--- config.mk ---
export PLATFORM = ihp-sg13g2
export DESIGN_NAME = tdc_meas_ctrl_flat
export DESIGN_NICKNAME = d
export VERILOG_FILES = /design/src/rtl/tdc_meas_ctrl_if.sv /design/src/rtl/tdc_meas_ctrl.sv /design/src/flat_wrapper.sv
export SDC_FILE = /design/constraint.sdc
export NUM_CORES = 1
export LEC_CHECK = 0
export BUFFER_PORTS_ARGS = -buffer_cell sg13g2_buf_2
export CORE_ASPECT_RATIO = 2
export CORE_MARGIN = 35
export CORE_UTILIZATION = 55
export CTS_CLUSTER_DIAMETER = 50
export DETAILED_ROUTE_END_ITERATION = 7
export MAX_ROUTING_LAYER = Metal4
export PLACE_DENSITY = 0.81
export SLEW_MARGIN = 10
export SYNTH_ARGS = -nofsm -noshare
export SYNTH_HDL_FRONTEND = slang
export SYNTH_SLANG_ARGS = --single-unit
export TNS_END_PERCENT = 20
--- constraint.sdc ---
create_clock -name clk -period 6.5 [get_ports clk]
set_clock_uncertainty 0.2 [all_clocks]
set_input_delay 1.3 -clock clk [delete_from_list [all_inputs] [get_ports clk]]
set_output_delay 1.3 -clock clk [all_outputs]
set_load 0.01 [all_outputs]
--- src/rtl/tdc_meas_ctrl_if.sv ---
// ============================================================================
// tdc_meas_ctrl_if : result handshake between the TDC sequencer and output mux
// Revision: 1.0
// ============================================================================
`default_nettype none

interface tdc_meas_ctrl_if;
    logic [7:0] result;
    logic       valid;
    logic       ack;
    logic       busy;
    logic       overflow;
    logic       bubble;
    logic       timeout;

    modport master (
        output result, valid, busy, overflow, bubble, timeout,
        input  ack
    );

    modport slave (
        input  result, valid, busy, overflow, bubble, timeout,
        output ack
    );
endinterface

`default_nettype wire

--- src/rtl/tdc_meas_ctrl.sv ---
// ============================================================================
// tdc_meas_ctrl : arm / start / settle / capture / encode sequencer for the
//                 tapped-delay-line TDC. Optional 4-pass averaging: TDC_MEAS_AVG_EN.
// Revision: 1.0
// ============================================================================
`default_nettype none

module tdc_meas_ctrl #(
    parameter int N_DELAY        = 16,
    parameter int SETTLE_CYCLES  = 4,
    parameter int TIMEOUT_CYCLES = 255
) (
    input  wire                clk,
    input  wire                rst_n,
    input  wire                arm,
    input  wire                start_in,
    output logic               tdc_rst_n,
    output logic               tdc_start,
    output logic               tdc_sample,
    input  wire  [N_DELAY-1:0] taps,
    tdc_meas_ctrl_if.master    res_if
);

    localparam int          POP_W        = $clog2(N_DELAY + 1);
    localparam logic [15:0] SETTLE_LAST  = 16'(SETTLE_CYCLES - 1);
    localparam logic [15:0] TIMEOUT_LAST = 16'(TIMEOUT_CYCLES - 1);
    localparam logic [N_DELAY-1:0] TAP_ONE = {{(N_DELAY-1){1'b0}}, 1'b1};

    typedef enum logic [2:0] {
        ST_IDLE    = 3'd0,
        ST_ARMED   = 3'd1,
        ST_RUN     = 3'd2,
        ST_CAPTURE = 3'd3,
        ST_ENCODE  = 3'd4,
        ST_DONE    = 3'd5
`ifdef TDC_MEAS_AVG_EN
        , ST_GAP   = 3'd6
`endif
    } state_t;

    state_t             state_q, state_d;
    logic [15:0]        cnt_q, cnt_d;
    logic [N_DELAY-1:0] tap_q, tap_d;
    logic [7:0]         result_q, result_d;
    logic               overflow_q, overflow_d;
    logic               bubble_q, bubble_d;
    logic               timeout_q, timeout_d;
    logic               valid_q, valid_d;
    logic               busy_q, busy_d;
    logic               tdc_rst_n_q, tdc_rst_n_d;
    logic               tdc_start_q, tdc_start_d;
    logic               tdc_sample_q, tdc_sample_d;
    logic               sync1_q, sync2_q, sync3_q;
    logic               start_rise;

`ifdef TDC_MEAS_AVG_EN
    logic [1:0]         pass_q, pass_d;
    logic [9:0]         sum_q, sum_d;
    logic               ovf_acc_q, ovf_acc_d;
    logic               bub_acc_q, bub_acc_d;
`endif

    logic [POP_W-1:0]   pop_w;
    logic [N_DELAY-1:0] tap_inc_w;
    logic               full_w;
    logic               bub_w;

    function automatic logic [POP_W-1:0] popcount(input logic [N_DELAY-1:0] v);
        logic [POP_W-1:0] c;
        c = '0;
        for (int i = 0; i < N_DELAY; i++) begin
            c = c + POP_W'(v[i]);
        end
        return c;
    endfunction

    // A clean thermometer code is 0...01...1; adding one to it clears every set bit.
    assign pop_w     = popcount(tap_q);
    assign tap_inc_w = tap_q + TAP_ONE;
    assign full_w    = &tap_q;
    assign bub_w     = |(tap_q & tap_inc_w);

    assign start_rise = sync2_q & ~sync3_q;

    always_comb begin
        state_d    = state_q;
        cnt_d      = cnt_q;
        tap_d      = tap_q;
        result_d   = result_q;
        overflow_d = overflow_q;
        bubble_d   = bubble_q;
        timeout_d  = timeout_q;
`ifdef TDC_MEAS_AVG_EN
        pass_d     = pass_q;
        sum_d      = sum_q;
        ovf_acc_d  = ovf_acc_q;
        bub_acc_d  = bub_acc_q;
`endif

        case (state_q)
            ST_IDLE: begin
                if (arm) begin
                    state_d    = ST_ARMED;
                    cnt_d      = '0;
                    result_d   = '0;
                    overflow_d = 1'b0;
                    bubble_d   = 1'b0;
                    timeout_d  = 1'b0;
`ifdef TDC_MEAS_AVG_EN
                    pass_d     = '0;
                    sum_d      = '0;
                    ovf_acc_d  = 1'b0;
                    bub_acc_d  = 1'b0;
`endif
                end
            end
            ST_ARMED: begin
                // A start arriving on the expiry cycle takes priority over the abort.
                if (start_rise) begin
                    state_d = ST_RUN;
                    cnt_d   = '0;
                end else if (cnt_q == TIMEOUT_LAST) begin
                    state_d   = ST_DONE;
                    timeout_d = 1'b1;
                    result_d  = '0;
                end else begin
                    cnt_d = cnt_q + 16'd1;
                end
            end
            ST_RUN: begin
                if (cnt_q == SETTLE_LAST) begin
                    state_d = ST_CAPTURE;
                end else begin
                    cnt_d = cnt_q + 16'd1;
                end
            end
            ST_CAPTURE: begin
                tap_d   = taps;
                state_d = ST_ENCODE;
            end
            ST_ENCODE: begin
`ifdef TDC_MEAS_AVG_EN
                sum_d     = sum_q + 10'(pop_w);
                ovf_acc_d = ovf_acc_q | full_w;
                bub_acc_d = bub_acc_q | bub_w;
                if (pass_q == 2'd3) begin
                    state_d    = ST_DONE;
                    result_d   = sum_d[9:2];
                    overflow_d = ovf_acc_d;
                    bubble_d   = bub_acc_d;
                end else begin
                    state_d = ST_GAP;
                    pass_d  = pass_q + 2'd1;
                end
`else
                state_d    = ST_DONE;
                result_d   = 8'(pop_w);
                overflow_d = full_w;
                bubble_d   = bub_w;
`endif
            end
`ifdef TDC_MEAS_AVG_EN
            ST_GAP: begin
                state_d = ST_ARMED;
                cnt_d   = '0;
            end
`endif
            ST_DONE: begin
                if (res_if.ack) begin
                    state_d = ST_IDLE;
                end
            end
            default: begin
                state_d = ST_IDLE;
            end
        endcase

        // Strobes are decoded from the next state so they register with it.
        busy_d       = (state_d != ST_IDLE);
        valid_d      = (state_d == ST_DONE);
        tdc_sample_d = (state_d == ST_CAPTURE);
        tdc_start_d  = (state_d == ST_RUN) || (state_d == ST_CAPTURE) ||
                       (state_d == ST_ENCODE);
        tdc_rst_n_d  = (state_d != ST_IDLE);
`ifdef TDC_MEAS_AVG_EN
        if (state_d == ST_GAP) begin
            tdc_rst_n_d = 1'b0;
        end
`endif
    end

    always_ff @(posedge clk or negedge rst_n) begin
        if (!rst_n) begin
            state_q      <= ST_IDLE;
            cnt_q        <= '0;
            tap_q        <= '0;
            result_q     <= '0;
            overflow_q   <= 1'b0;
            bubble_q     <= 1'b0;
            timeout_q    <= 1'b0;
            valid_q      <= 1'b0;
            busy_q       <= 1'b0;
            tdc_rst_n_q  <= 1'b0;
            tdc_start_q  <= 1'b0;
            tdc_sample_q <= 1'b0;
            sync1_q      <= 1'b0;
            sync2_q      <= 1'b0;
            sync3_q      <= 1'b0;
        end else begin
            state_q      <= state_d;
            cnt_q        <= cnt_d;
            tap_q        <= tap_d;
            result_q     <= result_d;
            overflow_q   <= overflow_d;
            bubble_q     <= bubble_d;
            timeout_q    <= timeout_d;
            valid_q      <= valid_d;
            busy_q       <= busy_d;
            tdc_rst_n_q  <= tdc_rst_n_d;
            tdc_start_q  <= tdc_start_d;
            tdc_sample_q <= tdc_sample_d;
            sync1_q      <= start_in;
            sync2_q      <= sync1_q;
            sync3_q      <= sync2_q;
        end
    end

`ifdef TDC_MEAS_AVG_EN
    always_ff @(posedge clk or negedge rst_n) begin
        if (!rst_n) begin
            pass_q    <= '0;
            sum_q     <= '0;
            ovf_acc_q <= 1'b0;
            bub_acc_q <= 1'b0;
        end else begin
            pass_q    <= pass_d;
            sum_q     <= sum_d;
            ovf_acc_q <= ovf_acc_d;
            bub_acc_q <= bub_acc_d;
        end
    end
`endif

    assign tdc_rst_n       = tdc_rst_n_q;
    assign tdc_start       = tdc_start_q;
    assign tdc_sample      = tdc_sample_q;
    assign res_if.result   = result_q;
    assign res_if.valid    = valid_q;
    assign res_if.busy     = busy_q;
    assign res_if.overflow = overflow_q;
    assign res_if.bubble   = bubble_q;
    assign res_if.timeout  = timeout_q;

endmodule

`default_nettype wire

--- src/flat_wrapper.sv ---
// flat-port wrapper written by rule: the top's interface ports become plain ports
module tdc_meas_ctrl_flat 
#(
    parameter int N_DELAY        = 16,
    parameter int SETTLE_CYCLES  = 4,
    parameter int TIMEOUT_CYCLES = 255
)
  (clk, rst_n, arm, start_in, tdc_rst_n, tdc_start, tdc_sample, taps, res_if_result, res_if_valid, res_if_busy, res_if_overflow, res_if_bubble, res_if_timeout, res_if_ack);
  tdc_meas_ctrl_if res_if_i ();
  input  wire clk;
  input  wire rst_n;
  input  wire arm;
  input  wire start_in;
  output logic tdc_rst_n;
  output logic tdc_start;
  output logic tdc_sample;
  input  wire  [N_DELAY-1:0] taps;
  output wire logic [$bits(res_if_i.result)-1:0] res_if_result;
  output wire logic [$bits(res_if_i.valid)-1:0] res_if_valid;
  output wire logic [$bits(res_if_i.busy)-1:0] res_if_busy;
  output wire logic [$bits(res_if_i.overflow)-1:0] res_if_overflow;
  output wire logic [$bits(res_if_i.bubble)-1:0] res_if_bubble;
  output wire logic [$bits(res_if_i.timeout)-1:0] res_if_timeout;
  input wire logic [$bits(res_if_i.ack)-1:0] res_if_ack;
  assign res_if_result = res_if_i.result;
  assign res_if_valid = res_if_i.valid;
  assign res_if_busy = res_if_i.busy;
  assign res_if_overflow = res_if_i.overflow;
  assign res_if_bubble = res_if_i.bubble;
  assign res_if_timeout = res_if_i.timeout;
  assign res_if_i.ack = res_if_ack;
  tdc_meas_ctrl #(.N_DELAY(N_DELAY), .SETTLE_CYCLES(SETTLE_CYCLES), .TIMEOUT_CYCLES(TIMEOUT_CYCLES)) u_core (.clk(clk), .rst_n(rst_n), .arm(arm), .start_in(start_in), .tdc_rst_n(tdc_rst_n), .tdc_start(tdc_start), .tdc_sample(tdc_sample), .taps(taps), .res_if(res_if_i));
endmodule
# After elaboration in Yosys (flattened, before gate mapping)
# Index checks and enable logic that the tools add are counted.
[totals]
regBits = 53
inputBits = 21
out_inout_bits = 16
elab_cells = 85
[classes]
add_sub_neg = 17
eq_ne = 16
muxes = 21
bitwise = 3
n_reduce_logical = 14
[ops]
columns = ["op", "count"]
rows = [
  ["$add A5 B1 Y5", 14],
  ["$mux W16", 4],
  ["$pmux W16 S3", 1],
  ["$add A16 B1 Y16 const B", 2],
  ["$mux W8", 3],
  ["$pmux W8 S3", 1],
  ["$pmux W3 S6", 1],
  ["$and A16 B16 Y16", 1],
  ["$eq A16 B2 Y1 const B", 1],
  ["$eq A16 B8 Y1 const B", 1],
  ["$reduce_and A16 Y1", 1],
  ["$reduce_or A16 Y1", 1],
  ["$mux W3", 5],
  ["$eq A3 B2 Y1 const B", 4],
  ["$eq A3 B3 Y1 const B", 4],
  ["$reduce_and A4 Y1", 3],
  ["$reduce_bool A3 Y1", 3],
  ["$ne A2 B2 Y1 const B", 3],
  ["$pmux W1 S2", 3],
  ["$reduce_bool A2 Y1", 2],
  ["$eq A3 B1 Y1 const B", 1],
  ["$logic_not A3 Y1", 1],
  ["$mux W1", 3],
  ["$ne A3 B2 Y1 const B", 1],
  ["other kinds (6)", 7],
]

# Logic depth before layout (Yosys ltp)
# Gate-level depths: netlist of the first run.
[depth]
word_depth = 16
mapped_depth = 12
ltp_nobuf = 11

# Least setup slack after synthesis of the first run
# No wires, ideal clock.
[synth_timing]
path_kind = "input-to-reg"
startpoint = "input arm"
endpoint = "register u_core.cnt_q[11]"
setup_ps = 122
arrival_ps = 2307
required_ps = 6178
path_slack_ps = 3871
stages = 9
n_path_buf = 1
path_cell_list = "nor3_1 > or4_1 > buf_1 > a21oi_1 > inv_1 > nor2_1 > nand3_1 > xor2_1 > nor2_1"
[synth_via]
elab_chain_len = 2
[synth_rtl]
columns = ["item", "line_no", "source"]
rows = [
  ["from (decl)", "flat_wrapper.sv:12", "input wire arm;"],
  ["$ne A2 B2 Y1 (no source line)", "n/a", ""],
  ["$reduce_and A4 Y1 (no source line)", "n/a", ""],
  ["to (signal assigned)", "tdc_meas_ctrl.sv:211", "cnt_q <= cnt_d;"],
  ["to (decl)", "tdc_meas_ctrl.sv:42", "logic [15:0] cnt_q, cnt_d;"],
]
# Every way passes these cells.
# A chain may end at the register's enable or synchronous reset.

# Worst setup path in the final report of the first run
[layout_timing]
startpoint = "register u_core.tap_q[2]"
endpoint = "register u_core.result_q[3], in the netlist u_core.res_if.result[3]"
[layout_via]
elab_chain_len = 15
[layout_rtl]
columns = ["item", "line_no", "source"]
rows = [
  ["from (decl)", "tdc_meas_ctrl.sv:43", "logic [N_DELAY-1:0] tap_q, tap_d;"],
  ["from (signal assigned)", "tdc_meas_ctrl.sv:212", "tap_q <= tap_d;"],
  ["$add A5 B1 Y5 (14 in a row)", "tdc_meas_ctrl.sv:72", "c = c + POP_W'(v[i]);"],
  ["$pmux W8 S3", "tdc_meas_ctrl.sv:100", "case (state_q)"],
  ["to (signal assigned)", "tdc_meas_ctrl.sv:213", "result_q <= result_d;"],
  ["to (decl)", "tdc_meas_ctrl.sv:44", "logic [7:0] result_q, result_d;"],
]
# Every way passes these cells.

==> flow_summary.json, run 1 <==
{
  "outcome": "finished clean",
  "r2r-start": "u_core.tap_q[2]",
  "critPathLaunch": "u_core.tap_q[2]",
  "rows": 36,
  "holdBufCountCts": 0,
  "antenna_found_initial": 0,
  "dp_hpwl_mm": 8.78,
  "synth.top_cell.area_share": 0.439,
  "initial_core_util": 0.577,
  "wl_mm": 10.8,
  "tightestPinTransition_ns": 0.404,
  "yosysUniqueCellTypes": 32,
  "max_freq_mhz": 366,
  "final-setup-viol-count": 0,
  "drc": 0,
  "cp.arrival_ns": 2.65,
  "vias": 2774,
  "maxSlewViolCount": 0,
  "n_fill_cell": 518,
  "cts_inserted_buffers": 9,
  "ys.flop_type": "dfrbpq_1",
  "area_delta_synth_final_pct": 8.27,
  "cts_resized": 0,
  "syn_area_per_cell_um2": 15.4,
  "grt_first_pass_wirelength_mm": 16.8,
  "tns_ns": 0,
  "drive_gt1_frac": 0.108,
  "clk_pin_slew_ns": 0.05,
  "die_area_um2": 30000,
  "cts_tree": "built",
  "grt_pass1_vias": 2507,
  "grtUsageTotal": 0.0690,
  "fin_nets": 433,
  "path_max_fanout": 8,
  "period_minus_slack_ns": 2.73,
  "cp-start-kind": "flip-flop",
  "hold_violations": 0,
  "drtPass1Iterations": 4,
  "grt_max_degree": 9,
  "dieHeight_um": 212,
  "final_antenna_net_count": 0,
  "cap_violations": 0,
  "synthesis.area_um2": 5570,
  "rsz0062_at_grt": "false",
  "fin_crit_sh": 0.420,
  "place.gp.congestion": 0.599,
  "placeableCoreArea_um2": 9670,
  "hp-class": "flip-flop to flip-flop",
  "syn_inst": 362,
  "maxSlewHeadroom": 0.839,
  "synth_top_area_cell": "dfrbpq_1",
  "clockRootBuffer": "buf_4",
  "netlist_top_cells_count": "dfrbpq_1, nor2_1, o21ai_1, nand2_1, xnor2_1",
  "criticalPathCategory": "flip-flop to flip-flop",
  "ys_seq_elements": 50,
  "drt_iter0_markers": 247,
  "drv_fanout": 0,
  "fp.dieW_um": 141,
  "ios": 37,
  "ys_seq_area_frac": 0.439,
  "insertion_delay_ns": 0.24,
  "cts_sinks": 50,
  "cts_max_level": 3,
  "n_antenna_cell": 0,
  "viasPerCell": 6.67,
  "num_tap_cells": 0,
  "hp-start": "u_core.sync2_q",
  "yosys-top-cells-area": "dfrbpq_1, o21ai_1, xnor2_1",
  "required_ns": 6.42,
  "numPortBuffers": 33,
  "grt_overflow": 0,
  "yosysWarnings": 1,
  "cts_setup_buffers": 0,
  "cp-end-kind": "flip-flop",
  "wl_per_cell_um": 25.9,
  "synth.most_common_cell": "dfrbpq_1",
  "clockBufferDepth": 2
}
-- per-stage QoR --
step	area, um^2	utilization	std cells	worst slack, ns	hold WS (ns)
2_1_floorplan	5590	-	364	3.87	-0.0164
3_3_place_gp	5870	0.607	401	3.76	-0.0153
3_5_place_dp	5870	0.607	401	3.69	-0.00180
4_1_cts	6030	0.624	416	3.78	0.0136
5_1_grt	6030	0.624	416	3.54	0.0153
6_report	6030	0.624	416	3.77	0.0101
-- worst paths after layout --
| check | cells after the start | to | slack, ns |
|---|---|---|---|
| worst max-delay path | 11 | u_core.res_if.result[3] | 3.77 |
| worst min-delay path | 0 | u_core.sync3_q | 0.01 |
| worst max register to register | 11 | u_core.res_if.result[3] | 3.77 |
| worst min register to register | 0 | u_core.sync3_q | 0.01 |
| max in group asynchronous | 4 | u_core.tap_q[4] | 4.27 |
| min in group asynchronous | 1 | u_core.cnt_q[15] | 1.07 |
-- layout by cell type, fill, tap and decap left out --
cell,synthesis,layout
nand2_1,36,36
tielo,1,3
o21ai_1,37,37
and4_1,3,3
nor2_1,41,41
nor3_1,12,12
a21oi_2,1,1
nor2b_1,4,4
nand2_2,1,1
and3_1,4,4
nand3b_1,1,1
xnor2_1,22,22
xor2_1,11,11
nand4_1,11,11
dfrbpq_1,50,50
a22oi_1,7,7
buf_2,0,33
or4_1,5,5
a21o_1,11,11
nand2b_1,5,5
a221oi_1,6,6
inv_1,11,17
and2_1,7,7
nor4_1,6,6
or3_1,1,1
mux2_1,10,10
mux2_2,1,1
nand3_1,11,11
buf_4,4,9
buf_1,17,26
a21oi_1,13,13
or2_1,11,11
-- cell families (layout without fill, tap and decap cells) --
group                  count (synthesis)  count (layout)  share of synthesized area
AO/OA/AOI/OAI                         75              75                      0.138
multiplexers                          11              11                     0.0361
XOR/XNOR                              33              33                     0.0859
other                                  1               3                    0.00130
AND/OR/NAND/NOR                      159             159                      0.251
flip-flops                            50              50                      0.439
buffers and inverters                 33              85                     0.0475
-- flip-flops by register name (all words and copies together), names as in the netlist, 3 cells and up --
signal	count
u_core.tap_q	16
u_core.cnt_q	16
u_core.state_q	3
u_core.res_if.result	5
-- critical path, cell delays in order, from the launching register on --
cell	delay, ns
dfrbpq_1	0.28
xor2_1	0.20
xnor2_1	0.21
xnor2_1	0.29
or3_1	0.16
nand4_1	0.10
nor4_1	0.20
xor2_1	0.25
a221oi_1	0.12
or4_1	0.31
or4_1	0.23
and4_1	0.08
-- final cells by class --
type	instances	area [um^2]	share of cell area
clock buffer	9	131	0.0216
clock inverter	6	32.7	0.00541
inverter	11	59.9	0.00992
multi-input combinational	278	2850	0.473
sequential	50	2450	0.406
tie	3	21.8	0.00361
timing repair buffer	59	488	0.0809
-- routing by layer --
| metal | wire (um) | part of all wire | track usage |
|---|---|---|---|
| Metal4 | 914 | 0.085 | 0.00150 |
| Metal5 | 0 | 0 | - |
| Metal2 | 6340 | 0.59 | 0.151 |
| Metal3 | 3540 | 0.33 | 0.0574 |
Power of run 1 is left out: the tool's default activity adds up to more than one toggle a clock period on the data nets, which glitch-free logic cannot reach.
==> inputs of run 2 (changes only) <==
--- a/config.mk
+++ b/config.mk
@@ -8,11 +8,11 @@
 export BUFFER_PORTS_ARGS = -buffer_cell sg13g2_buf_2
 export CORE_ASPECT_RATIO = 2
 export CORE_MARGIN = 35
-export CORE_UTILIZATION = 55
+export CORE_UTILIZATION = 53
 export CTS_CLUSTER_DIAMETER = 50
 export DETAILED_ROUTE_END_ITERATION = 7
 export MAX_ROUTING_LAYER = Metal4
-export PLACE_DENSITY = 0.81
+export PLACE_DENSITY = 0.82
 export SLEW_MARGIN = 10
 export SYNTH_ARGS = -nofsm -noshare
 export SYNTH_HDL_FRONTEND = slang
==> constraint.sdc (replaced) <==
create_clock -name clk -period 2.4 [get_ports clk]
set_clock_uncertainty 0.2 [all_clocks]
set_input_delay 0.48 -clock clk [delete_from_list [all_inputs] [get_ports clk]]
set_output_delay 0.48 -clock clk [all_outputs]
set_load 0.01 [all_outputs]
==> run 2 against run 1 <==
Against the previous run: the run now ends with negative setup slack unresolved; fmax grew 13%; critical path depth grew 2; utilization grew 0.42 points; largest cell class unchanged.
==> flow_summary.json, run 2 (synthesis results as in run 1) <==
{
  "cp-start-kind": "flip-flop",
  "rows": 37,
  "cts_inserted_buffers": 9,
  "clk_pin_slew_ns": 0.03,
  "period_minus_slack_ns": 2.42,
  "critPathLaunch": "u_core.tap_q[0]",
  "drtPass1Iterations": 4,
  "dp_hpwl_mm": 9.28,
  "drc": 0,
  "wl_per_cell_um": 26.4,
  "setup_slack_ns": -0.0179,
  "violations": "negative setup slack",
  "rsz0062_at_grt": "true",
  "clockRootBuffer": "buf_8",
  "r2r_setup_slack_ns": -0.02,
  "vias": 2893,
  "viasPerCell": 6.58,
  "grt_pass1_vias": 2625,
  "dieHeight_um": 215,
  "drv_fanout": 0,
  "cp.arrival_ns": 2.28,
  "utilization": 0.628,
  "endpoint": "u_core.res_if.result[3]",
  "clockBufferDepth": 2,
  "criticalPathCategory": "flip-flop to flip-flop",
  "path_max_fanout": 4,
  "drive_gt1_frac": 0.125,
  "final_common_cell": "dfrbpq_1",
  "required_ns": 2.27,
  "place.gp.congestion": 0.605,
  "fin_crit_sh": 1.01,
  "tightestPinTransition_ns": 0.396,
  "hp-class": "flip-flop to flip-flop",
  "numPortBuffers": 33,
  "dpl.cell_count": 415,
  "cts_max_level": 3,
  "r2r-start": "u_core.tap_q[0]",
  "cts_tree": "built",
  "max_freq_mhz": 414,
  "grt_first_pass_wirelength_mm": 17.5,
  "cts_sinks": 50,
  "reg2reg_depth": 13,
  "final-setup-viol-count": 1,
  "fp.dieW_um": 143,
  "final_cell_count_no_fill": 440,
  "placeableCoreArea_um2": 10100,
  "area_delta_synth_final_pct": 13.5,
  "layout_common_cells": "dfrbpq_1, buf_1, nor2_1",
  "dp_slack_ns": 0.0340,
  "outcome": "finished with violations",
  "wl_mm": 11.6,
  "die_area_um2": 30600,
  "maxSlewHeadroom": 0.842,
  "drt_iter0_markers": 259,
  "cap_violations": 0,
  "num_tap_cells": 0,
  "insertion_delay_ns": 0.18,
  "n_fill_cell": 538,
  "cp-end-kind": "flip-flop",
  "hold_violations": 0,
  "fin_nets": 457,
  "maxSlewViolCount": 0,
  "n_antenna_cell": 0,
  "ios": 37,
  "antenna_found_initial": 0,
  "r2r_end": "u_core.res_if.result[3]",
  "grt_overflow": 0,
  "initial_core_util": 0.554,
  "final_antenna_net_count": 0,
  "grt_max_degree": 9,
  "grtUsageTotal": 0.0716
}
run 2: cell types whose count changed in the layout (fill, tap and decap cells not counted), sizes merged:
| cell | previous run | this run |
|---|---|---|
| buf | 68 | 91 |
| dlygate4sd3 | 0 | 1 |
run 2: worst max-delay path, cell delays in order (launching register included):
cell,delay [ns]
dfrbpq_1,0.20
xnor2_1,0.15
xnor2_1,0.18
xnor2_1,0.16
buf_2,0.12
buf_1,0.10
and4_1,0.12
nor4_2,0.16
xor2_1,0.15
buf_2,0.10
a221oi_1,0.07
or4_1,0.28
or4_1,0.22
and4_1,0.08
run 2: per-stage QoR:
step                instance area, um^2  hold slack [ns]  setup TNS (ns)
CTS                                6230          0.00947               0
global placement                   5970          -0.0154               0
detailed placement                 5970          -0.0120               0
floorplan                          5590          -0.0164               0
global route                       6330           0.0231          -0.154
finish                             6330          0.00905         -0.0179
run 2: area by class of cell:
class / count / area [um^2] / area share
flip-flops and latches: 50 / 2450 / 0.387
tie cells: 3 / 21.8 / 0.00344
multi-input cells: 278 / 2870 / 0.453
clock buffers: 9 / 212 / 0.0335
repair buffers: 83 / 684 / 0.108
inverters: 11 / 59.9 / 0.00946
clock inverters: 6 / 32.7 / 0.00516
run 2: layer usage:
| metal | GRT usage | wire, um |
|---|---|---|
| Metal3 | 0.0576 | 3730 |
| Metal5 | - | 0 |
| Metal4 | 0.00415 | 969 |
| Metal2 | 0.157 | 6940 |
run 2: worst min path at each step:
stage	startpoint	endpoint	slack, ns	cells after the start
finish	u_core.sync2_q	u_core.sync3_q	0.009	0
global route	u_core.sync2_q	u_core.sync3_q	0.02	0
CTS	u_core.sync2_q	u_core.sync3_q	0.009	0
detailed placement	u_core.sync1_q	u_core.sync2_q	-0.01	0
global placement	u_core.sync1_q	u_core.sync2_q	-0.02	0
floorplan	u_core.sync1_q	u_core.sync2_q	-0.02	0
run 2: repair_timing:
action	in CTS	in global routing
endpoints found under the setup margin	0	3
resized for setup	0	10
setup buffers	0	9
hold endpoints to repair	1	0
hold buffers	1	0
Power of run 2 is left out for the same reason.
==> inputs of run 3 (changes only) <==
--- a/config.mk
+++ b/config.mk
@@ -12,7 +12,8 @@
 export CTS_CLUSTER_DIAMETER = 50
 export DETAILED_ROUTE_END_ITERATION = 7
 export MAX_ROUTING_LAYER = Metal4
-export PLACE_DENSITY = 0.82
+export PLACE_DENSITY_LB_ADDON = 0.2
+export SKIP_CTS_REPAIR_TIMING = 1
 export SLEW_MARGIN = 10
 export SYNTH_ARGS = -nofsm -noshare
 export SYNTH_HDL_FRONTEND = slang
==> run 3 against run 2 <==
Against the previous run: the flow finishes with violations (negative hold slack); sequential share of layout area increased by 0.22 points; register-to-register slack better by 0.06 ns; flip-flop and latch count unchanged; non-clock buffer count fell by 3; die area is the same; setup slack better by 0.057 ns; clock-buffer cell count did not move; via count is 3.6% lower; first-iteration DRC count shrank 37%; cell count down 0.68%; wire length decreased by 1.1%.
==> flow_summary.json, run 3 (synthesis results as in run 1) <==
{
  "final-setup-viol-count": 0,
  "drv_fanout": 0,
  "outcome": "finished with violations",
  "grt_max_degree": 9,
  "dieHeight_um": 215,
  "final_cell_count_no_fill": 437,
  "cp.arrival_ns": 2.22,
  "maxSlewHeadroom": 0.874,
  "hp-class": "flip-flop to flip-flop",
  "clk_pin_slew_ns": 0.03,
  "initial_core_util": 0.554,
  "reg2reg_depth": 14,
  "max_freq_mhz": 424,
  "layout_common_cells": "dfrbpq_1, nor2_1, buf_1",
  "endpoint": "u_core.res_if.result[3]",
  "required_ns": 2.26,
  "area_delta_synth_final_pct": 13.0,
  "rows": 37,
  "insertion_delay_ns": 0.18,
  "n_antenna_cell": 0,
  "antenna_found_initial": 0,
  "cp-end-kind": "flip-flop",
  "grtUsageTotal": 0.0716,
  "wl_per_cell_um": 26.3,
  "clockBufferDepth": 2,
  "hold_ws_ns": -0.00669,
  "viasPerCell": 6.38,
  "numPortBuffers": 33,
  "multiInputGateArea_um2": 2870,
  "critPathLaunch": "u_core.tap_q[1]",
  "place.gp.congestion": 0.615,
  "path_max_fanout": 4,
  "period_minus_slack_ns": 2.36,
  "tns_ns": 0,
  "r2r_end": "u_core.res_if.result[3]",
  "dp_hpwl_mm": 9.49,
  "placeableCoreArea_um2": 10100,
  "maxSlewViolCount": 0,
  "cts_sinks": 50,
  "tightestPinTransition_ns": 0.316,
  "grt_first_pass_wirelength_mm": 17.3,
  "final_antenna_net_count": 0,
  "cap_violations": 0,
  "hold_violations": 1,
  "drive_gt1_frac": 0.126,
  "die_area_um2": 30600,
  "ios": 37,
  "rsz0062_at_grt": "true",
  "min_path_cells": 0,
  "r2r_setup_slack_ns": 0.04,
  "drt_iter0_markers": 163,
  "drtPass1Iterations": 4,
  "fin_crit_sh": 0.984,
  "cts_tree": "built",
  "clockRootBuffer": "buf_8",
  "r2r-start": "u_core.tap_q[1]",
  "final_common_cell": "dfrbpq_1",
  "fin_nets": 454,
  "grt_pass1_vias": 2525,
  "violations": "negative hold slack",
  "cts_max_level": 3,
  "drc": 0,
  "dpl.cell_count": 417,
  "num_tap_cells": 0,
  "wl_mm": 11.5,
  "cts_inserted_buffers": 9,
  "register_area_um2": 2450,
  "criticalPathCategory": "flip-flop to flip-flop",
  "fp.dieW_um": 143,
  "utilization": 0.625,
  "cp-start-kind": "flip-flop",
  "n_fill_cell": 551,
  "grt_overflow": 0,
  "vias": 2789
}
[run 3: cell types whose count changed in the layout (fill, tap and decap cells not counted), sizes merged]
cell and delta:
buf -2, dlygate4sd3 -1
[run 3: how the worst min path moves through the flow]
stage                   start              to  slack (ns)
3_3_place_gp   u_core.sync1_q  u_core.sync2_q       -0.01
2_1_floorplan  u_core.sync1_q  u_core.sync2_q       -0.02
6_report       u_core.sync1_q  u_core.sync2_q      -0.007
5_1_grt        u_core.sync1_q  u_core.sync2_q       0.002
4_1_cts        u_core.sync1_q  u_core.sync2_q      -0.006
3_5_place_dp   u_core.sync1_q  u_core.sync2_q       -0.01
[run 3: layer usage]
layer	track usage	wire length (um)	vias to the layer above	share of wire
Metal5	-	0	-	0
Metal4	0.00282	962	0	0.084
Metal3	0.0612	3820	134	0.33
Metal2	0.154	6730	1213	0.58
Metal1	-	-	1442	-
[run 3: stage by stage]
| step | setup WS (ns) | hold slack [ns] | area (um^2) |
|---|---|---|---|
| finish | 0.0392 | -0.00669 | 6300 |
| global placement | 0.0549 | -0.0147 | 5990 |
| global route | -0.0827 | 0.00225 | 6300 |
| floorplan | 0.00144 | -0.0164 | 5590 |
| detailed placement | -0.0215 | -0.0137 | 5990 |
| CTS | -0.0373 | -0.00559 | 6230 |
[run 3: layout make-up]
type,instances,area share
inverters,11,0.00951
clock buffers,9,0.0337
multi-input cells,278,0.455
tie cells,3,0.00346
repair buffers,80,0.103
flip-flops and latches,50,0.390
clock inverters,6,0.00519
[run 3: critical path, cell delays in order, from the launching register on]
cell      delay [ns]
dfrbpq_1        0.19
xnor2_1         0.16
xnor2_1         0.20
xnor2_1         0.18
buf_2           0.12
nand4_1         0.06
nand4_1         0.15
nor4_2          0.12
xor2_1          0.18
buf_1           0.12
nor2_1          0.04
or4_1           0.22
buf_2           0.10
o21ai_1         0.04
and4_1          0.16
Power of run 3 is left out for the same reason.
